==> src/rtl/ex_operand_stage.sv <==
// ID/EX pipeline register with EX-stage operand resolution and load-use hazard hold.
// Optional x0 forwarding guard is enabled by defining FWD_X0_GUARD_EN.
module ex_operand_stage #(
  parameter int XLEN       = 32,
  parameter int REG_ADDR_W = 5
) (
  input  logic                  clk,
  input  logic                  reset,
  input  logic                  id_valid,
  output logic                  id_ready,
  input  logic [REG_ADDR_W-1:0] id_rs1,
  input  logic [REG_ADDR_W-1:0] id_rs2,
  input  logic [XLEN-1:0]       id_rs1_data,
  input  logic [XLEN-1:0]       id_rs2_data,
  input  logic [REG_ADDR_W-1:0] id_rd,
  input  logic                  id_write_reg,
  input  logic                  id_mem_read,
  input  logic                  flush,
  input  logic                  ex_stall,
  input  logic [1:0]            src1Forward_pi,
  input  logic [1:0]            src2Forward_pi,
  input  logic [XLEN-1:0]       mem_alu_result,
  input  logic                  mem_is_load,
  input  logic [XLEN-1:0]       wb_write_data,
  output logic [REG_ADDR_W-1:0] ex_rs1,
  output logic [REG_ADDR_W-1:0] ex_rs2,
  output logic                  ex_valid,
  output logic                  ex_go,
  output logic [XLEN-1:0]       ex_op1,
  output logic [XLEN-1:0]       ex_op2,
  output logic [REG_ADDR_W-1:0] ex_rd,
  output logic                  ex_write_reg,
  output logic                  ex_mem_read,
  output logic                  load_use_stall
);

  logic                  r_valid;
  logic [REG_ADDR_W-1:0] r_rs1;
  logic [REG_ADDR_W-1:0] r_rs2;
  logic [REG_ADDR_W-1:0] r_rd;
  logic [XLEN-1:0]       r_op1;
  logic [XLEN-1:0]       r_op2;
  logic                  r_write_reg;
  logic                  r_mem_read;

  logic [1:0]            w_code1;
  logic [1:0]            w_code2;
  logic                  w_lus;
  logic                  w_go;
  logic                  w_ready;
  logic [XLEN-1:0]       w_op1;
  logic [XLEN-1:0]       w_op2;

  function automatic logic [XLEN-1:0] resolve(input logic [1:0]      code,
                                              input logic [XLEN-1:0] mem_d,
                                              input logic [XLEN-1:0] wb_d,
                                              input logic [XLEN-1:0] held);
    case (code)
      2'd2:    resolve = mem_d;
      2'd1:    resolve = wb_d;
      default: resolve = held;
    endcase
  endfunction

`ifdef FWD_X0_GUARD_EN
  // x0 never takes forwarded data and always reads as zero.
  assign w_code1 = (r_rs1 == '0) ? 2'd0 : src1Forward_pi;
  assign w_code2 = (r_rs2 == '0) ? 2'd0 : src2Forward_pi;
  assign w_op1   = (r_rs1 == '0) ? '0 : resolve(w_code1, mem_alu_result, wb_write_data, r_op1);
  assign w_op2   = (r_rs2 == '0) ? '0 : resolve(w_code2, mem_alu_result, wb_write_data, r_op2);
`else
  assign w_code1 = src1Forward_pi;
  assign w_code2 = src2Forward_pi;
  assign w_op1   = resolve(w_code1, mem_alu_result, wb_write_data, r_op1);
  assign w_op2   = resolve(w_code2, mem_alu_result, wb_write_data, r_op2);
`endif

  assign w_lus   = r_valid && mem_is_load && ((w_code1 == 2'd2) || (w_code2 == 2'd2));
  assign w_go    = r_valid && !w_lus && !ex_stall;
  assign w_ready = !r_valid || w_go;

  // ID -> EX register boundary
  always_ff @(posedge clk or posedge reset) begin
    if (reset) begin
      r_valid     <= 1'b0;
      r_rs1       <= '0;
      r_rs2       <= '0;
      r_rd        <= '0;
      r_op1       <= '0;
      r_op2       <= '0;
      r_write_reg <= 1'b0;
      r_mem_read  <= 1'b0;
    end else if (flush) begin
      r_valid <= 1'b0;
    end else if (id_valid && w_ready) begin
      r_valid     <= 1'b1;
      r_rs1       <= id_rs1;
      r_rs2       <= id_rs2;
      r_rd        <= id_rd;
      r_op1       <= id_rs1_data;
      r_op2       <= id_rs2_data;
      r_write_reg <= id_write_reg;
      r_mem_read  <= id_mem_read;
    end else if (w_go) begin
      r_valid <= 1'b0;
    end else if (r_valid) begin
      // Capture forwarded data while held, except MEM data that is still an in-flight load.
      if (!(w_lus && (w_code1 == 2'd2))) r_op1 <= w_op1;
      if (!(w_lus && (w_code2 == 2'd2))) r_op2 <= w_op2;
    end
  end

  assign id_ready       = w_ready;
  assign ex_valid       = r_valid;
  assign ex_go          = w_go;
  assign load_use_stall = w_lus;
  assign ex_rs1         = r_rs1;
  assign ex_rs2         = r_rs2;
  assign ex_rd          = r_rd;
  assign ex_write_reg   = r_write_reg;
  assign ex_mem_read    = r_mem_read;
  assign ex_op1         = w_op1;
  assign ex_op2         = w_op2;

endmodule

==> config.mk <==
export PLATFORM = asap7
export DESIGN_NAME = ex_operand_stage
export DESIGN_NICKNAME = d
export VERILOG_FILES = /design/src/rtl/ex_operand_stage.sv
export SDC_FILE = /design/constraint.sdc
export NUM_CORES = 1
export LEC_CHECK = 0
export BUFFER_PORTS_ARGS = -buffer_cell BUFx2_ASAP7_75t_R
export CAP_MARGIN = 10
export CORE_UTILIZATION = 30
export CORNER = WC
export CTS_BUF_LIST = BUFx4_ASAP7_75t_R BUFx8_ASAP7_75t_R
export DETAILED_ROUTE_END_ITERATION = 16
export PLACE_DENSITY = 0.48
export SETUP_SLACK_MARGIN = 15.0
export SYNTH_ARGS = -nofsm -noshare
export SYNTH_HDL_FRONTEND = slang
export SYNTH_SLANG_ARGS = --single-unit
export TNS_END_PERCENT = 10
==> constraint.sdc <==
# times in ps, capacitances in fF
create_clock -name clk -period 720 [get_ports clk]
set_input_delay 72 -clock clk [delete_from_list [all_inputs] [get_ports clk]]
set_output_delay 72 -clock clk [all_outputs]
set_load 0.5 [all_outputs]
==> asap7_excerpts/config.mk <==
# Excerpt of asap7/config.mk
# The design's config.mk overrides what is set with ?=.
export DONT_USE_CELLS          = *x1p*_ASAP7* *xp*_ASAP7*
export DONT_USE_CELLS          += SDF* ICG*
export MIN_ROUTING_LAYER       ?= M2
export MIN_CLK_ROUTING_LAYER   ?= M4
export MAX_ROUTING_LAYER       ?= M7
==> asap7_excerpts/tech.lef <==
# Excerpt of asap7/lef/asap7_tech_1x_201209.lef
LAYER M1
  TYPE ROUTING ;
  DIRECTION VERTICAL ;
  PITCH 0.036 ;
  WIDTH 0.018 ;
END M1
LAYER M2
  TYPE ROUTING ;
  DIRECTION HORIZONTAL ;
  WIDTH 0.018 ;
  PITCH 0.045 0.036 ;
END M2
LAYER M3
  TYPE ROUTING ;
  DIRECTION VERTICAL ;
  PITCH 0.036 ;
  WIDTH 0.018 ;
END M3
LAYER M4
  TYPE ROUTING ;
  DIRECTION HORIZONTAL ;
  PITCH 0.048 ;
  WIDTH 0.024 ;
END M4
LAYER M5
  TYPE ROUTING ;
  DIRECTION VERTICAL ;
  PITCH 0.048 ;
  WIDTH 0.024 ;
END M5
LAYER M6
  TYPE ROUTING ;
  DIRECTION HORIZONTAL ;
  PITCH 0.064 ;
  WIDTH 0.032 ;
END M6
LAYER M7
  TYPE ROUTING ;
  DIRECTION VERTICAL ;
  PITCH 0.064 ;
  WIDTH 0.032 ;
  TYPE ROUTING ;
  DIRECTION VERTICAL ;
END M7
# Excerpt of asap7/lef/asap7sc7p5t_28_R_1x_220121a.lef
SITE asap7sc7p5t
  CLASS CORE ;
  SIZE 0.054 BY 0.270 ;
END asap7sc7p5t
==> asap7_excerpts/setRC.tcl <==
# Excerpt of asap7/setRC.tcl
# Resistance in kohm and capacitance in fF, per um of wire. Final timing uses extracted values instead.
set_layer_rc -layer M2 -resistance 4.62311E-02 -capacitance 1.84542E-01
set_layer_rc -layer M3 -resistance 3.63251E-02 -capacitance 1.53955E-01
set_layer_rc -layer M4 -resistance 2.03083E-02 -capacitance 1.89434E-01
set_layer_rc -layer M5 -resistance 1.93005E-02 -capacitance 1.71593E-01
set_layer_rc -layer M6 -resistance 1.18619E-02 -capacitance 1.76146E-01
set_layer_rc -layer M7 -resistance 1.25311E-02 -capacitance 1.47030E-01
set_wire_rc -signal -resistance 3.23151E-02 -capacitance 1.73323E-01
set_wire_rc -clock -resistance 5.13971E-02 -capacitance 1.44549E-01
==> asap7_excerpts/cells.lib <==
/* An excerpt, not the whole library; the values are those that the flow read. Cells: for some kinds
   of gate, the type with the most instances after synthesis of run 1. It also covers part of the
   worst setup path after synthesis of run 1. Delay tables are given for some arcs of that path, cut
   to the rows and columns near its slews and loads. Of an arc's conditions, only those that set its
   delay on the path are kept. Further tables are examples, with their first few index points only.
   All files have the units and conditions of the first. Other cells, attributes and tables are
   omitted. */
/* asap7/lib/NLDM/asap7sc7p5t_AO_RVT_SS_nldm_211120.lib.gz */
library (asap7sc7p5t_AO_RVT_SS_nldm_211120) {
  delay_model : table_lookup;
  capacitive_load_unit (1,ff);
  leakage_power_unit : "1pW";
  time_unit : "1ps";
  voltage_unit : "1V";
  nom_temperature : 100;
  nom_voltage : 0.63;
  operating_conditions (PVT_0P63V_100C) {
    process : 1;
    temperature : 100;
    voltage : 0.63;
  }
  lu_table_template (delay_template_7x7_x1) {
    variable_1 : input_net_transition;
    variable_2 : total_output_net_capacitance;
  }
  cell (AO21x1_ASAP7_75t_R) {
    area : 0.08748;
    pin (Y) {
      direction : output;
      function : "(A1 * A2) + (B)";
      max_capacitance : 46.08;
      timing () {
        related_pin : "A1";
        timing_sense : positive_unate;
        timing_type : combinational;
        cell_rise (delay_template_7x7_x1) {
          index_1 ("20, 40");
          index_2 ("0.72, 1.44");
          values ( \
            "28.2136, 33.4025", \
            "32.5675, 37.8214" \
          );
        }
      }
    }
    pin (A1) {
      direction : input;
      capacitance : 0.514506;
    }
    pin (A2) {
      direction : input;
      capacitance : 0.528252;
    }
    pin (B) {
      direction : input;
      capacitance : 0.529141;
    }
  }
}
/* asap7/lib/NLDM/asap7sc7p5t_INVBUF_RVT_SS_nldm_220122.lib.gz */
library (asap7sc7p5t_INVBUF_RVT_SS_nldm_211120) {
  lu_table_template (delay_template_7x7_x1) {
    variable_1 : input_net_transition;
    variable_2 : total_output_net_capacitance;
  }
  cell (BUFx12f_ASAP7_75t_R) {
    area : 0.26244;
    pin (Y) {
      direction : output;
      function : "A";
      max_capacitance : 368.64;
      timing () {
        related_pin : "A";
        timing_sense : positive_unate;
        timing_type : combinational;
        cell_rise (delay_template_7x7_x1) {
          index_1 ("20, 40, 80");
          index_2 ("5.76, 11.52");
          values ( \
            "26.4584, 30.3715", \
            "32.95, 36.8993", \
            "42.113, 46.1799" \
          );
        }
      }
    }
    pin (A) {
      direction : input;
      capacitance : 2.17579;
    }
  }
  cell (BUFx3_ASAP7_75t_R) {
    area : 0.08748;
    leakage_power () {
      value : 2828.85;
    }
    pin (Y) {
      direction : output;
      function : "A";
      max_capacitance : 92.16;
    }
    pin (A) {
      direction : input;
      capacitance : 0.587707;
    }
  }
  cell (BUFx6f_ASAP7_75t_R) {
    area : 0.1458;
    pin (Y) {
      direction : output;
      function : "A";
      max_capacitance : 184.32;
      timing () {
        related_pin : "A";
        timing_sense : positive_unate;
        timing_type : combinational;
        cell_rise (delay_template_7x7_x1) {
          index_1 ("10, 20, 40, 80");
          index_2 ("5.76, 11.52");
          values ( \
            "26.2877, 32.9521", \
            "29.8465, 36.5101", \
            "36.4116, 43.1712", \
            "45.89, 52.7456" \
          );
        }
      }
    }
    pin (A) {
      direction : input;
      capacitance : 1.11924;
    }
  }
  cell (INVx1_ASAP7_75t_R) {
    area : 0.04374;
    leakage_power () {
      value : 707.158;
    }
    pin (Y) {
      direction : output;
      function : "!A";
      max_capacitance : 46.08;
    }
    pin (A) {
      direction : input;
      capacitance : 0.578766;
    }
  }
  cell (INVx3_ASAP7_75t_R) {
    area : 0.0729;
    pin (Y) {
      direction : output;
      function : "!A";
      max_capacitance : 92.16;
      timing () {
        related_pin : "A";
        timing_sense : negative_unate;
        timing_type : combinational;
        cell_rise (delay_template_7x7_x1) {
          index_1 ("40, 80, 160");
          index_2 ("1.44, 2.88, 5.76");
          values ( \
            "16.6741, 22.0196, 30.0672", \
            "21.7425, 29.1648, 40.5314", \
            "28.1855, 38.4913, 54.226" \
          );
        }
      }
    }
    pin (A) {
      direction : input;
      capacitance : 1.64217;
    }
  }
}
/* asap7/lib/NLDM/asap7sc7p5t_OA_RVT_SS_nldm_211120.lib.gz */
library (asap7sc7p5t_OA_RVT_SS_nldm_211120) {
  lu_table_template (delay_template_7x7_x1) {
    variable_1 : input_net_transition;
    variable_2 : total_output_net_capacitance;
  }
  cell (OA31x2_ASAP7_75t_R) {
    area : 0.2187;
    pin (Y) {
      direction : output;
      function : "(A1 * B1) + (A2 * B1) + (A3 * B1)";
      max_capacitance : 92.16;
      timing () {
        related_pin : "B1";
        timing_sense : positive_unate;
        timing_type : combinational;
        when : "(A1 * !A2 * !A3)";
        cell_rise (delay_template_7x7_x1) {
          index_1 ("10, 20");
          index_2 ("1.44, 2.88");
          values ( \
            "41.4712, 47.8274", \
            "44.1322, 50.5029" \
          );
        }
      }
    }
    pin (A1) {
      direction : input;
      capacitance : 0.82115;
    }
    pin (A2) {
      direction : input;
      capacitance : 0.825409;
    }
    pin (A3) {
      direction : input;
      capacitance : 1.00409;
    }
    pin (B1) {
      direction : input;
      capacitance : 0.466158;
    }
  }
}
/* asap7/lib/NLDM/asap7sc7p5t_SEQ_RVT_SS_nldm_220123.lib */
library (asap7sc7p5t_SEQ_RVT_SS_nldm_220123) {
  lu_table_template (delay_template_7x7) {
    variable_1 : input_net_transition;
    variable_2 : total_output_net_capacitance;
  }
  power_lut_template (passive_power_template_7x1) {
    variable_1 : input_transition_time;
  }
  cell (DFFASRHQNx1_ASAP7_75t_R) {
    area : 0.37908;
    leakage_power () {
      value : 4004.39;
    }
    pin (QN) {
      direction : output;
      function : "IQN";
      max_capacitance : 46.08;
      timing () {
        related_pin : "CLK";
        timing_sense : non_unate;
        timing_type : rising_edge;
        cell_fall (delay_template_7x7) {
          index_1 ("5, 10, 20");
          index_2 ("2.88, 5.76");
          values ( \
            "103.894, 124.444", \
            "105.75, 126.286", \
            "109.433, 129.978" \
          );
        }
      }
    }
    pin (CLK) {
      direction : input;
      capacitance : 0.433982;
      internal_power () {
        when : "(!D * !RESETN * !SETN * !QN)";
        rise_power (passive_power_template_7x1) {
          index_1 ("5, 10");
          values ( \
            "0.212268, 0.210696" \
          );
        }
      }
    }
    pin (D) {
      direction : input;
      capacitance : 0.527811;
    }
    pin (RESETN) {
      direction : input;
      capacitance : 0.704025;
    }
    pin (SETN) {
      direction : input;
      capacitance : 1.02641;
    }
    ff (IQN,IQNN) {
      clear : "!SETN";
      clocked_on : "CLK";
      next_state : "!D";
      preset : "!RESETN";
    }
  }
}
/* asap7/lib/NLDM/asap7sc7p5t_SIMPLE_RVT_SS_nldm_211120.lib.gz */
library (asap7sc7p5t_SIMPLE_RVT_SS_nldm_211120) {
  lu_table_template (delay_template_7x7_x1) {
    variable_1 : input_net_transition;
    variable_2 : total_output_net_capacitance;
  }
  cell (AND2x2_ASAP7_75t_R) {
    area : 0.08748;
    leakage_power () {
      value : 2258.46;
    }
    pin (Y) {
      direction : output;
      function : "(A * B)";
      max_capacitance : 92.16;
    }
    pin (A) {
      direction : input;
      capacitance : 0.447496;
    }
    pin (B) {
      direction : input;
      capacitance : 0.490388;
    }
  }
  cell (AND2x4_ASAP7_75t_R) {
    area : 0.1458;
    pin (Y) {
      direction : output;
      function : "(A * B)";
      max_capacitance : 184.32;
      timing () {
        related_pin : "A";
        timing_sense : positive_unate;
        timing_type : combinational;
        cell_rise (delay_template_7x7_x1) {
          index_1 ("20, 40");
          index_2 ("5.76, 11.52");
          values ( \
            "37.017, 46.9902", \
            "41.8296, 51.7108" \
          );
        }
      }
    }
    pin (A) {
      direction : input;
      capacitance : 0.952813;
    }
    pin (B) {
      direction : input;
      capacitance : 0.914873;
    }
  }
}
Yosys cells after proc, flatten, opt, wreduce, memory -nomap -nowiden
Cells that the tools add are included.
{"block": "totals", "output_inout_bits": 85, "in_bits": 155, "regBits": 82}
{"block": "op_classes", "bitwise": 1, "eq_ne": 7, "muxes": 13, "n_reduce_logical": 17}
{"op": "$mux 32", "count": 8}
{"op": "$pmux 32 s2", "count": 2}
{"op": "$reduce_and 4->1", "count": 2}
{"op": "$logic_and 1x1->1", "count": 7}
{"op": "$eq 2x1->1 const B", "count": 2}
{"op": "$eq 2x2->1 const B", "count": 2}
{"op": "$ne 2x2->1 const B", "count": 2}
{"op": "$logic_not 1->1", "count": 3}
{"op": "$mux 1", "count": 3}
{"op": "$reduce_bool 3->1", "count": 1}
{"op": "$logic_or 1x1->1", "count": 2}
{"op": "$ne 2x1->1 const B", "count": 1}
{"op": "$reduce_and 2->1", "count": 1}
{"op": "$reduce_bool 2->1", "count": 1}
{"op": "$not 1->1", "count": 1}

Depth between registers and ports, before layout
Gate-level depths: netlist of run 1.
{"block": "logic_depth", "ltp_word": 10, "mapped_depth": 8}

Worst setup path before layout of run 1
OpenSTA, ideal clock, no wires.
{"block": "synth_path", "path_kind": "register -> register", "start": "register r_valid (netlist: ex_valid)", "end": "register r_op2[10]", "setup_time_ps": 34.7, "t_arrival_ps": 371.3, "period_less_slack_ps": 406.1, "required_ps": 685.3, "path_slack_ps": 313.9, "path_stages_with_launch": 9, "n_path_buf": 3, "cell_sequence": "DFFASRHQNx1 > INVx3 > AND2x4 > AO21x1 > BUFx6f > BUFx12f > BUFx6f > AO31x2 > OA31x2"}
{"block": "synth_between", "elab_chain_len": 9, "elab_cells_between_ends": 14}
{"item": "start, declared", "line_no": "37", "rtl": "logic r_valid;"}
{"item": "start signal, assigned", "line_no": "85", "rtl": "r_valid <= 1'b0;"}
{"item": "start signal, assigned", "line_no": "94", "rtl": "r_valid <= 1'b0;"}
{"item": "start signal, assigned", "line_no": "96", "rtl": "r_valid <= 1'b1;"}
{"item": "$logic_and 1x1->1 (2 in a row)", "line_no": "78", "rtl": "assign w_lus = r_valid && mem_is_load && ((w_code1 == 2'd2) || (w_code2 == 2'd2));"}
{"item": "$logic_not 1->1", "line_no": "79", "rtl": "assign w_go = r_valid && !w_lus && !ex_stall;"}
{"item": "$logic_and 1x1->1 (2 in a row)", "line_no": "79"}
{"item": "$logic_or 1x1->1", "line_no": "80", "rtl": "assign w_ready = !r_valid || w_go;"}
{"item": "$logic_and 1x1->1", "line_no": "95", "rtl": "end else if (id_valid && w_ready) begin"}
{"item": "$ne 2x2->1 (no line), or another cell as far along"}
{"item": "$reduce_and 4->1 (no line)"}
{"item": "end signal, assigned", "line_no": "101", "rtl": "r_op2 <= id_rs2_data;"}
{"item": "end signal, assigned", "line_no": "109", "rtl": "if (!(w_lus && (w_code2 == 2'd2))) r_op2 <= w_op2;"}
{"item": "end, declared", "line_no": "42", "rtl": "logic [XLEN-1:0] r_op2;"}
Parallel ways exist; a longest one is shown, timed or not.
A chain may end at the register's enable or synchronous reset.

Final worst setup path of run 1
{"block": "layout_path", "start": "register r_valid (netlist: ex_valid)", "end": "register r_op2[14]"}
Same word-level chain as after synthesis.

Use of the excerpt's cells after synthesis of run 1
{"cell": "AND2x2", "count": 132, "total_area_um2": 11.547}
{"cell": "INVx1", "count": 85, "total_area_um2": 3.718}
{"cell": "DFFASRHQNx1", "count": 82, "total_area_um2": 31.085}
{"cell": "BUFx3", "count": 81, "total_area_um2": 7.086}
{"cell": "OA31x2", "count": 63, "total_area_um2": 13.778}
{"cell": "BUFx6f", "count": 12, "total_area_um2": 1.750}
{"cell": "AO21x1", "count": 3, "total_area_um2": 0.262}
{"cell": "BUFx12f", "count": 1, "total_area_um2": 0.262}
{"cell": "AND2x4", "count": 1, "total_area_um2": 0.146}
{"cell": "INVx3", "count": 1, "total_area_um2": 0.073}
{"cell": "other types (17)", "count": 280, "total_area_um2": 38.287}
{"cell": "all cells", "count": 741, "total_area_um2": 107.994}

Cell delays on the worst setup path before layout of run 1
OpenSTA, ideal clock, no wires.
{"block": "synth_path_start", "path_kind": "register -> register", "launch_clk_at_ps": 0.0}
{"cell": "DFFASRHQNx1", "arc": "CLK->QN", "edges": "rise->fall", "in_slew_ps": 0.0, "output_load_fF": 3.14, "cell_delay_ps": 103.9, "t_out_ps": 103.9}
{"cell": "INVx3", "arc": "A->Y", "edges": "fall->rise", "in_slew_ps": 62.6, "output_load_fF": 2.41, "cell_delay_ps": 23.9, "t_out_ps": 127.9}
{"cell": "AND2x4", "arc": "A->Y", "edges": "rise->rise", "in_slew_ps": 28.7, "output_load_fF": 6.05, "cell_delay_ps": 39.6, "t_out_ps": 167.5}
{"cell": "AO21x1", "arc": "A1->Y", "edges": "rise->rise", "in_slew_ps": 29.1, "output_load_fF": 1.12, "cell_delay_ps": 33.1, "t_out_ps": 200.5}
{"cell": "BUFx6f", "arc": "A->Y", "edges": "rise->rise", "in_slew_ps": 23.1, "output_load_fF": 7.64, "cell_delay_ps": 33.0, "t_out_ps": 233.6}
{"cell": "BUFx12f", "arc": "A->Y", "edges": "rise->rise", "in_slew_ps": 24.4, "output_load_fF": 10.36, "cell_delay_ps": 31.0, "t_out_ps": 264.6}
{"cell": "BUFx6f", "arc": "A->Y", "edges": "rise->rise", "in_slew_ps": 19.8, "output_load_fF": 10.16, "cell_delay_ps": 34.9, "t_out_ps": 299.5}
{"cell": "AO31x2", "arc": "A1->Y", "edges": "rise->rise", "in_slew_ps": 30.2, "output_load_fF": 0.47, "cell_delay_ps": 33.3, "t_out_ps": 332.8}
{"cell": "OA31x2", "arc": "B1->Y", "edges": "rise->rise", "in_slew_ps": 14.3, "output_load_fF": 0.53, "cell_delay_ps": 38.6, "t_out_ps": 371.3}
{"block": "synth_capture", "t_arrival_ps": 371.3, "required_ps": 685.3, "path_slack_ps": 313.9}

==> results.sh, run 1 <==
export IMPL_r2r_slack_ps=185
export IMPL_first_pass_iters=4
export IMPL_dr_first_iter_drc_count=217
export IMPL_layout_common_cells="BUFx2 (246), AND2x2 (132), INVx1 (84), DFFASRHQNx1 (82), TIEHIx1 (82)"
export IMPL_first_global_vias=7510
export IMPL_die_w_um=20.97
export IMPL_path_buf_inv=2
export IMPL_finalSetupTns_ps=0
export IMPL_yosysTopAreaCell="DFFASRHQNx1"
export IMPL_cts_root_buffer_cell="BUFx4"
export IMPL_reg_top3="r_op1 x32, r_op2 x32"
export IMPL_final_cell_area_um2=125.0
export IMPL_cts_buffers=9
export IMPL_p_int_w=0.0002656
export IMPL_worstPathRequired_ps=787
export IMPL_rows=69
export IMPL_fin_crit_ps=535.3
export IMPL_ctsResizeCount=0
export IMPL_comb_power_share_pct=46.6
export IMPL_vias=7971
export IMPL_die_h_um=20.97
export IMPL_leakage_nw=1112
export IMPL_crit_path_end_kind="flip-flop"
export IMPL_diodes=0
export IMPL_drive_gt1_share_pct=58.78
export IMPL_rr_worst_depth=6
export IMPL_ant_nets=0
export IMPL_grt_max_degree=54
export IMPL_gr_total_overflow=0
export IMPL_critPathLaunch="ex_valid$_DFFE_PP0P_"
export IMPL_p_seq_share_pct=36.3
export IMPL_hold_violations=0
export IMPL_vdd_ir_drop_max_mv=0.9181
export IMPL_status="complete, no violations"
export IMPL_nets=1119
export IMPL_htreeDepth=3
export IMPL_place_area_um2=123.3
export IMPL_cts_tree="built"
export IMPL_syn_area_um2=108.0
export IMPL_setup_viol=0
export IMPL_cp_arrival_ps=603
export IMPL_cts_max_path_buffers=2
export IMPL_yosysWarnings=1
export IMPL_switching_share_pct=33.23
export IMPL_dieArea_um2=439.9
export IMPL_gp_congestion=0.5597
export IMPL_clockPowerShare_pct=17.1
export IMPL_cts_setup_buffers=0
export IMPL_start_util_pct=30.67
export IMPL_syn_avg_cell_area_um2=0.1457
export IMPL_final_common_cell="BUFx2"
export IMPL_core_area_um2=352.1
export IMPL_worstSetupPathType="reg -> reg"
export IMPL_n_fill_cell=1780
export IMPL_clock_latency_ps=96
export IMPL_yosys_area_top_type_share_pct=28.78
export IMPL_ys_types=27
export IMPL_cp_top_family="compound AO/OA/AOI/OAI gates"
export IMPL_seq_area_frac_synth_pct=28.78
export IMPL_synthTopCellsByArea="DFFASRHQNx1 (29%), AO31x2 (14%), OA31x2 (13%)"
export IMPL_grt_pass1_wl_um=4469
export IMPL_hold_buffers=0
export IMPL_rsz0062_at_grt="no"
export IMPL_cts_clk_slew_worst_paths_ps=39
export IMPL_hpwl_um=2198
export IMPL_clock_sinks=82
export IMPL_cpPeakStageDelay_ps=128
export IMPL_worstMarginPinSlew_ps=284.3
export IMPL_io_buffers=239
export IMPL_ys_seq_elements=82
export IMPL_r2r_start="ex_valid$_DFFE_PP0P_"
export IMPL_start_kind="flip-flop"
export IMPL_max_freq_ghz=1.868
export IMPL_period_share_pct=74.34
export IMPL_crit_fanout=40
export IMPL_p_per_area_nw_per_um2=3196
export IMPL_wirelength_um=3124
export IMPL_drcViolationCount=0
export IMPL_skew_ps=6.401
export IMPL_slew_viol_final=0
export IMPL_route_detailed_vias_per_inst=7.207
export IMPL_wl_per_cell_um=2.825
export IMPL_max_slew_margin_pct=11.16
export IMPL_grt_usage_pct=8.455
export IMPL_area_delta_synth_final_pct=15.70
export IMPL_num_io_pins=240
export IMPL_netSwitchingPower_w=0.0001327
export IMPL_timing_rr_end="r_op2[14]$_DFFE_PP0P_"
export IMPL_crit_slowest_cell="BUFx3"
export IMPL_drv_cap=0
export IMPL_crit_chain="INVx3, AND2x4, AO21x2, BUFx3, AO31x2, OA31x2"
export IMPL_synth_cells=741
export IMPL_hold_path_class="in -> async"
synthesized netlist by cell type:
| library cell | instances |
|---|---|
| AOI21x1 | 2 |
| OR2x2 | 4 |
| BUFx12f | 1 |
| AO211x2 | 1 |
| NOR2x1 | 66 |
| NAND2x2 | 1 |
| OA211x2 | 1 |
| BUFx3 | 81 |
| OR3x1 | 17 |
| OA21x2 | 19 |
| AO21x1 | 3 |
| INVx2 | 1 |
| AO22x2 | 1 |
| BUFx6f | 12 |
| XOR2x2 | 2 |
| OA31x2 | 63 |
| AO31x2 | 65 |
| AND2x2 | 132 |
| BUFx2 | 32 |
| AO221x1 | 63 |
| INVx3 | 1 |
| NAND3x2 | 2 |
| NAND2x1 | 2 |
| DFFASRHQNx1 | 82 |
| AND2x4 | 1 |
| TIEHIx1 | 1 |
| INVx1 | 85 |
worst max-delay path by stage:
stage	slack (ps)	cells past startpoint	to
after CTS	188	6	r_op2[14]$_DFFE_PP0P_
final	185	6	r_op2[14]$_DFFE_PP0P_
after floorplan	269	1	ex_mem_read$_DFFE_PP0P_
after global placement	192	6	r_op2[10]$_DFFE_PP0P_
after global routing	162	6	r_op2[15]$_DFFE_PP0P_
after detailed placement	194	6	r_op2[14]$_DFFE_PP0P_
power groups by stage:
stage                     clock (W)  sequential (W)  combinational (W)
after floorplan                   0        0.000145           0.000162
after global placement            0        0.000147           0.000187
after detailed placement          0        0.000147           0.000187
after CTS                 0.0000696        0.000145           0.000188
after global routing      0.0000726        0.000146           0.000196
final                     0.0000682        0.000145           0.000186
per-layer routing:
layer / track usage (%) / vias to the layer above / wire length [um]
M7: 0 / - / 0
M6: 0 / 0 / 0
M5: 3.734 / 0 / 214
M4: 2.270 / 178 / 226
M3: 16.43 / 470 / 1447
M2: 19.02 / 4456 / 1235
M1: - / 2867 / -
layout make-up:
type                            count  area (um^2)  share of cell area, %
Sequential cell                    82        31.08                  24.88
Clock buffer                       13        1.545                  1.237
Tap cell                          138        4.024                  3.221
Multi-Input combinational cell    445        61.62                  49.31
Tie cell                           82        3.587                  2.870
Clock inverter                      2       0.1312                 0.1050
Inverter                           87        3.893                  3.116
Timing Repair Buffer              257        19.07                  15.26
logic make-up after synthesis:
logic type,Yosys count,share of synthesized area (%)
flip-flops,82,28.78
other,1,0.04050
buffers and inverters,213,14.15
AO/OA/AOI/OAI,218,38.02
XOR/XNOR,2,0.2970
AND/OR/NAND/NOR,225,18.71
stage by stage:
| step | hold WS, ps | setup slack [ps] | power, W | std cells | util [%] |
|---|---|---|---|---|---|
| 6_report | 15.75 | 184.7 | 0.0003994 | 1106 | 35.49 |
| 5_1_grt | 15.25 | 162.1 | 0.0004153 | 1106 | 35.49 |
| 4_1_cts | 19.04 | 188.4 | 0.0004024 | 1106 | 35.49 |
| 3_5_place_dp | 105.2 | 194.2 | 0.0003340 | 1091 | 35.01 |
| 3_3_place_gp | 104.8 | 192.3 | 0.0003344 | 1091 | 35.01 |
| 2_1_floorplan | 104.5 | 268.7 | 0.0003074 | 822 | - |
(Power assumes the default switching activity.)
==> inputs of run 2 (changes only) <==
--- a/config.mk
+++ b/config.mk
@@ -5,13 +5,14 @@
 export SDC_FILE = /design/constraint.sdc
 export NUM_CORES = 1
 export LEC_CHECK = 0
+export ABC_AREA = 1
 export BUFFER_PORTS_ARGS = -buffer_cell BUFx2_ASAP7_75t_R
 export CAP_MARGIN = 10
 export CORE_UTILIZATION = 30
 export CORNER = WC
 export CTS_BUF_LIST = BUFx4_ASAP7_75t_R BUFx8_ASAP7_75t_R
 export DETAILED_ROUTE_END_ITERATION = 16
-export PLACE_DENSITY = 0.48
+export PLACE_DENSITY = 0.5
 export SETUP_SLACK_MARGIN = 15.0
 export SYNTH_ARGS = -nofsm -noshare
 export SYNTH_HDL_FRONTEND = slang
==> constraint.sdc (replaced) <==
# times in ps, capacitances in fF
create_clock -name clk -period 485 [get_ports clk]
set_input_delay 48.5 -clock clk [delete_from_list [all_inputs] [get_ports clk]]
set_output_delay 48.5 -clock clk [all_outputs]
set_load 0.5 [all_outputs]
==> run 2 against run 1 <==
Net effect:
- first-iteration DRC count decreased by 52%
- non-clock buffer count increased by 111
- synthesized area decreased by 2.9%
- setup slack got worse by 160 ps
- final cell count increased by 26%
- clock skew decreased by 1.3 ps
- critical path depth unchanged
- design area increased by 10%
- hold slack got worse by 12 ps
- power increased by 49%
- combinational power increased by 58%
- critical endpoint is now id_ready
- largest power group unchanged
- highest routed layer unchanged
==> results.sh, run 2 <==
export IMPL_yosysTopAreaCell="DFFASRHQNx1"
export IMPL_max_freq_ghz=2.167
export IMPL_hold_violations=0
export IMPL_io_buffers=239
export IMPL_wl_m3_um=1473
export IMPL_start_kind="flip-flop"
export IMPL_hold_path_class="in -> reg"
export IMPL_die_h_um=20.70
export IMPL_gr_total_overflow=0
export IMPL_core_area_um2=342.0
export IMPL_worstPathRequired_ps=437
export IMPL_grt_usage_pct=9.180
export IMPL_synth_cells=850
export IMPL_crit_path_end_kind="primary output"
export IMPL_ys_top_cells_by_count="OAI21x1 (231), INVx1 (187), DFFASRHQNx1 (82), NOR2x1 (82), NAND2x1 (71)"
export IMPL_num_io_pins=240
export IMPL_htreeDepth=3
export IMPL_leakage_nw=1226
export IMPL_clock_latency_ps=95
export IMPL_async_flop_share_pct=100.0
export IMPL_wl_per_cell_um=2.387
export IMPL_dieArea_um2=428.4
export IMPL_rsz0062_at_grt="yes"
export IMPL_vias=9102
export IMPL_area_delta_synth_final_pct=31.64
export IMPL_grt_pass1_wl_um=4825
export IMPL_cts_clk_slew_worst_paths_ps=43
export IMPL_synthTopCellsByArea="DFFASRHQNx1 (30%), OAI21x1 (26%), NAND3x1 (8.9%)"
export IMPL_period_share_pct=95.13
export IMPL_layout_common_cells="BUFx2 (341), OAI21x1 (231), INVx1 (185)"
export IMPL_slew_viol_final=0
export IMPL_diodes=0
export IMPL_route_detailed_vias_per_inst=6.548
export IMPL_first_global_vias=8424
export IMPL_finalSetupTns_ps=0
export IMPL_vdd_ir_drop_max_mv=1.236
export IMPL_grt_max_degree=50
export IMPL_m4_length_um=277
export IMPL_cts_tree="built"
export IMPL_drv_cap=0
export IMPL_worstMarginPinSlew_ps=218.6
export IMPL_drive_gt1_share_pct=31.50
export IMPL_reg_top3="r_op1 x32, r_op2 x32"
export IMPL_max_slew_margin_pct=31.68
export IMPL_drt_m2_wl_um=1376
export IMPL_setup_viol=0
export IMPL_seq_area_frac_synth_pct=29.64
export IMPL_cts_buffers=9
export IMPL_syn_avg_cell_area_um2=0.1234
export IMPL_yosys_cell_count_top_type="OAI21x1"
export IMPL_whs_ps=3.841
export IMPL_final_common_cell="BUFx2"
export IMPL_worstSetupPathType="reg -> out"
export IMPL_ant_nets=0
export IMPL_cts_root_buffer_cell="BUFx4"
export IMPL_skew_ps=5.111
export IMPL_top_layer="M5"
export IMPL_final_cell_area_um2=138.1
export IMPL_drcViolationCount=0
export IMPL_place_area_um2=128.6
export IMPL_first_pass_iters=4
export IMPL_status="complete, no violations"
export IMPL_n_fill_cell=1926
export IMPL_dr_first_iter_drc_count=105
export IMPL_crit_fanout=5
export IMPL_die_w_um=20.70
export IMPL_gp_congestion=0.5591
export IMPL_hpwl_um=2420
export IMPL_wirelength_um=3318
export IMPL_yosysWarnings=1
export IMPL_start_util_pct=30.66
export IMPL_ys_flop_type="DFFASRHQNx1"
export IMPL_syn_area_um2=104.9
export IMPL_yosys_area_top_type_share_pct=29.64
export IMPL_nets=1404
export IMPL_ys_types=19
export IMPL_clock_sinks=82
export IMPL_rows=68
export IMPL_p_per_area_nw_per_um2=4318
export IMPL_ys_seq_elements=82
export IMPL_cts_max_path_buffers=2
export IMPL_fin_crit_ps=461.4
export IMPL_cp_arrival_ps=413
-- run 2: worst paths after layout --
path                                      start                     to  slack [ps]  cells past startpoint
min                             id_rs2_data[24]  r_op2[24]$_DFFE_PP0P_           4                      5
min reg2reg                ex_rd[4]$_DFFE_PP0P_   ex_rd[4]$_DFFE_PP0P_          94                      3
max reg2reg                ex_valid$_DFFE_PP0P_  r_op2[25]$_DFFE_PP0P_          28                      8
max                        ex_valid$_DFFE_PP0P_               id_ready          24                      6
min in group asynchronous                 reset   ex_rd[0]$_DFFE_PP0P_          27                      4
max in group asynchronous                 reset  r_op1[16]$_DFFE_PP0P_         301                      5
-- run 2: repair_timing --
action                                  4_1_cts  5_1_grt
cloned                                        2        1
gates resized for setup                       9        3
setup buffers                                 2       14
hold buffers                                 58       13
endpoints found under the hold margin        62       13
pin swaps                                     2        2
endpoints found under the setup margin       36       67
-- run 2: logic make-up after synthesis --
| logic type | after synthesis | synth area share, % |
|---|---|---|
| flip-flops | 82 | 29.64 |
| buffers and inverters | 251 | 12.87 |
| AO/OA/AOI/OAI | 300 | 35.12 |
| other | 1 | 0.04171 |
| AND/OR/NAND/NOR | 216 | 22.33 |
-- run 2: layout make-up --
type	instances	area [um^2]	share of cell area, %
multi-input combinational	516	60.26	43.65
sequential	82	31.08	22.52
timing repair buffer	368	28.91	20.94
inverter	190	8.486	6.146
tap	136	3.966	2.873
tie	82	3.587	2.598
clock buffer	9	0.9185	0.6653
clock inverter	7	0.8456	0.6125
-- run 2: power by group --
part | switching, W | total [W] | internal, W
combinational | 0.000170 | 0.000293 | 0.000122
sequential | 0.0000241 | 0.000207 | 0.000183
clock | 0.0000629 | 0.0000956 | 0.0000327
total | 0.000257 | 0.000596 | 0.000338
-- run 2: through the flow --
stage | total power, W | std cells | setup WS [ps] | utilization, %
finish | 0.0005961 | 1390 | 23.63 | 40.36
global route | 0.0006246 | 1390 | 4.331 | 40.36
CTS | 0.0005977 | 1362 | -10.50 | 39.67
detailed placement | 0.0004923 | 1284 | 1.805 | 37.59
global placement | 0.0004909 | 1284 | 12.95 | 37.59
floorplan | 0.0004102 | 931 | 27.13 | -
-- run 2: layer usage --
metal	up-vias	track usage, %
M7	-	0
M6	0	0
M5	0	3.488
M4	143	3.375
M3	494	16.98
M2	5026	21.30
M1	3439	-
-- run 2: worst max-delay path, cell delays in order (launching register included) --
cell         delay, ps
DFFASRHQNx1        104
INVx3               23
NAND2x2             27
AOI21x1             23
OAI21x1             56
BUFx24              59
BUFx6f              23
==> inputs of run 3 (changes only) <==
--- a/config.mk
+++ b/config.mk
@@ -10,9 +10,9 @@
 export CAP_MARGIN = 10
 export CORE_UTILIZATION = 30
 export CORNER = WC
-export CTS_BUF_LIST = BUFx4_ASAP7_75t_R BUFx8_ASAP7_75t_R
 export DETAILED_ROUTE_END_ITERATION = 16
-export PLACE_DENSITY = 0.5
+export HOLD_SLACK_MARGIN = 6.0
+export PLACE_DENSITY = 0.48
 export SETUP_SLACK_MARGIN = 15.0
 export SYNTH_ARGS = -nofsm -noshare
 export SYNTH_HDL_FRONTEND = slang
==> constraint.sdc (replaced) <==
# times in ps, capacitances in fF
create_clock -name clk -period 580 [get_ports clk]
set_input_delay 58 -clock clk [delete_from_list [all_inputs] [get_ports clk]]
set_output_delay 58 -clock clk [all_outputs]
set_load 0.5 [all_outputs]
==> run 3 against run 2 <==
Net effect:
- sequential power fell by 16%
- power fell by 16%
- global-route usage barely moved
- core utilization fell by 0.93 points
- first-iteration DRC count fell by 11%
- clock-buffer cell count did not move
- flip-flop and latch count did not move
- combinational power fell by 19%
- highest routed layer unchanged
==> results.sh, run 3 (synthesis gave the netlist of run 2 again) <==
export IMPL_status="complete, no violations"
export IMPL_cts_root_buffer_cell="BUFx4"
export IMPL_setup_viol=0
export IMPL_layout_setup_ws_ps=51.76
export IMPL_start_util_pct=30.66
export IMPL_place_area_um2=127.6
export IMPL_cp_arrival_ps=470
export IMPL_whs_ps=9.973
export IMPL_die_w_um=20.70
export IMPL_clock_sinks=82
export IMPL_nets=1372
export IMPL_wl_per_cell_um=2.404
export IMPL_cts_clk_slew_worst_paths_ps=48
export IMPL_io_buffers=239
export IMPL_drt_m2_wl_um=1333
export IMPL_top_layer="M5"
export IMPL_die_h_um=20.70
export IMPL_cts_tree="built"
export IMPL_worstPathRequired_ps=522
export IMPL_diodes=0
export IMPL_drcViolationCount=0
export IMPL_p_per_area_nw_per_um2=3713
export IMPL_rsz0062_at_grt="no"
export IMPL_hold_violations=0
export IMPL_slew_viol_final=0
export IMPL_wl_m3_um=1462
export IMPL_rr_worst_depth=8
export IMPL_route_detailed_vias_per_inst=6.646
export IMPL_finalSetupTns_ps=0
export IMPL_grt_usage_pct=9.182
export IMPL_cts_buffers=9
export IMPL_hpwl_um=2402
export IMPL_final_common_cell="BUFx2"
export IMPL_fin_util_pct=39.44
export IMPL_skew_ps=6.151
export IMPL_r2r_slack_ps=82
export IMPL_dieArea_um2=428.4
export IMPL_worstSetupPathType="reg -> out"
export IMPL_clock_latency_ps=98
export IMPL_worstMarginPinSlew_ps=213.7
export IMPL_m4_length_um=286
export IMPL_gp_congestion=0.5580
export IMPL_first_global_vias=8493
export IMPL_reg_top3="r_op1 x32, r_op2 x32"
export IMPL_vdd_ir_drop_max_mv=1.340
export IMPL_wirelength_um=3264
export IMPL_num_io_pins=240
export IMPL_htreeDepth=3
export IMPL_layout_common_cells="BUFx2 (322), OAI21x1 (231), INVx1 (185)"
export IMPL_period_share_pct=91.08
export IMPL_drive_gt1_share_pct=29.71
export IMPL_vias=9025
export IMPL_first_pass_iters=4
export IMPL_cts_max_path_buffers=2
export IMPL_hold_path_class="in -> reg"
export IMPL_fin_crit_ps=528.2
export IMPL_max_freq_ghz=1.893
export IMPL_core_area_um2=342.0
export IMPL_dr_first_iter_drc_count=93
export IMPL_rows=68
export IMPL_final_cell_area_um2=134.9
export IMPL_grt_max_degree=60
export IMPL_crit_path_end_kind="primary output"
export IMPL_max_slew_margin_pct=33.22
export IMPL_area_delta_synth_final_pct=28.62
export IMPL_start_kind="flip-flop"
export IMPL_drv_cap=0
export IMPL_grt_pass1_wl_um=4833
export IMPL_hold_depth=5
export IMPL_leakage_nw=1154
export IMPL_preCtsSetupSlack_ps=60.14
export IMPL_ant_nets=0
export IMPL_crit_fanout=59
export IMPL_n_fill_cell=1957
export IMPL_gr_total_overflow=0
-- run 3: worst max-delay path: stages (launching register included) --
cell and delay (ps):
DFFASRHQNx1 106, INVx3 25, NAND2x2 29, AOI21x1 29, OAI21x1 47, BUFx16f 73, BUFx2 49
-- run 3: routing by layer --
metal  track usage, %  vias to the layer above
M2              21.25                     4994
M3              17.27                      500
M1                  -                     3375
M6                  0                        0
M4              3.284                      156
M5              3.262                        0
M7                  0                        -
-- run 3: repair_timing --
item	CTS	global route
endpoints found under the hold margin	57	7
setup buffers	1	0
resized for setup	5	0
hold buffers	57	7
endpoints found under the setup margin	1	0
-- run 3: final cells by class --
type / count / area (um^2) / area share (%)
Sequential cell: 82 / 31.08 / 23.04
Clock buffer: 9 / 0.9185 / 0.6809
Tie cell: 82 / 3.587 / 2.659
Clock inverter: 7 / 1.502 / 1.113
Timing Repair Buffer: 336 / 25.12 / 18.62
Inverter: 190 / 8.456 / 6.269
Tap cell: 136 / 3.966 / 2.940
Multi-Input combinational cell: 516 / 60.26 / 44.67
-- run 3: metrics by stage --
stage          power [W]  instances
2_1_floorplan  0.0003432        931
3_3_place_gp   0.0004095       1277
3_5_place_dp   0.0004102       1277
4_1_cts        0.0005059       1351
5_1_grt        0.0005249       1358
6_report       0.0005008       1358
-- run 3: where the power goes --
part | total (W) | internal [W] | switching, W
logic | 0.000237 | 0.0000961 | 0.000140
registers | 0.000173 | 0.000153 | 0.0000202
clock network | 0.0000903 | 0.0000304 | 0.0000599
total | 0.000501 | 0.000279 | 0.000220
-- run 3: worst paths after layout --
check	startpoint	endpoint
setup reg to reg	ex_valid$_DFFE_PP0P_	r_op2[25]$_DFFE_PP0P_
hold reg to reg	ex_write_reg$_DFFE_PP0P_	ex_write_reg$_DFFE_PP0P_
setup / recovery	ex_valid$_DFFE_PP0P_	id_ready
hold / removal	id_rs1_data[20]	r_op1[20]$_DFFE_PP0P_
min in group asynchronous	reset	ex_rd[4]$_DFFE_PP0P_
max in group asynchronous	reset	r_op2[2]$_DFFE_PP0P_
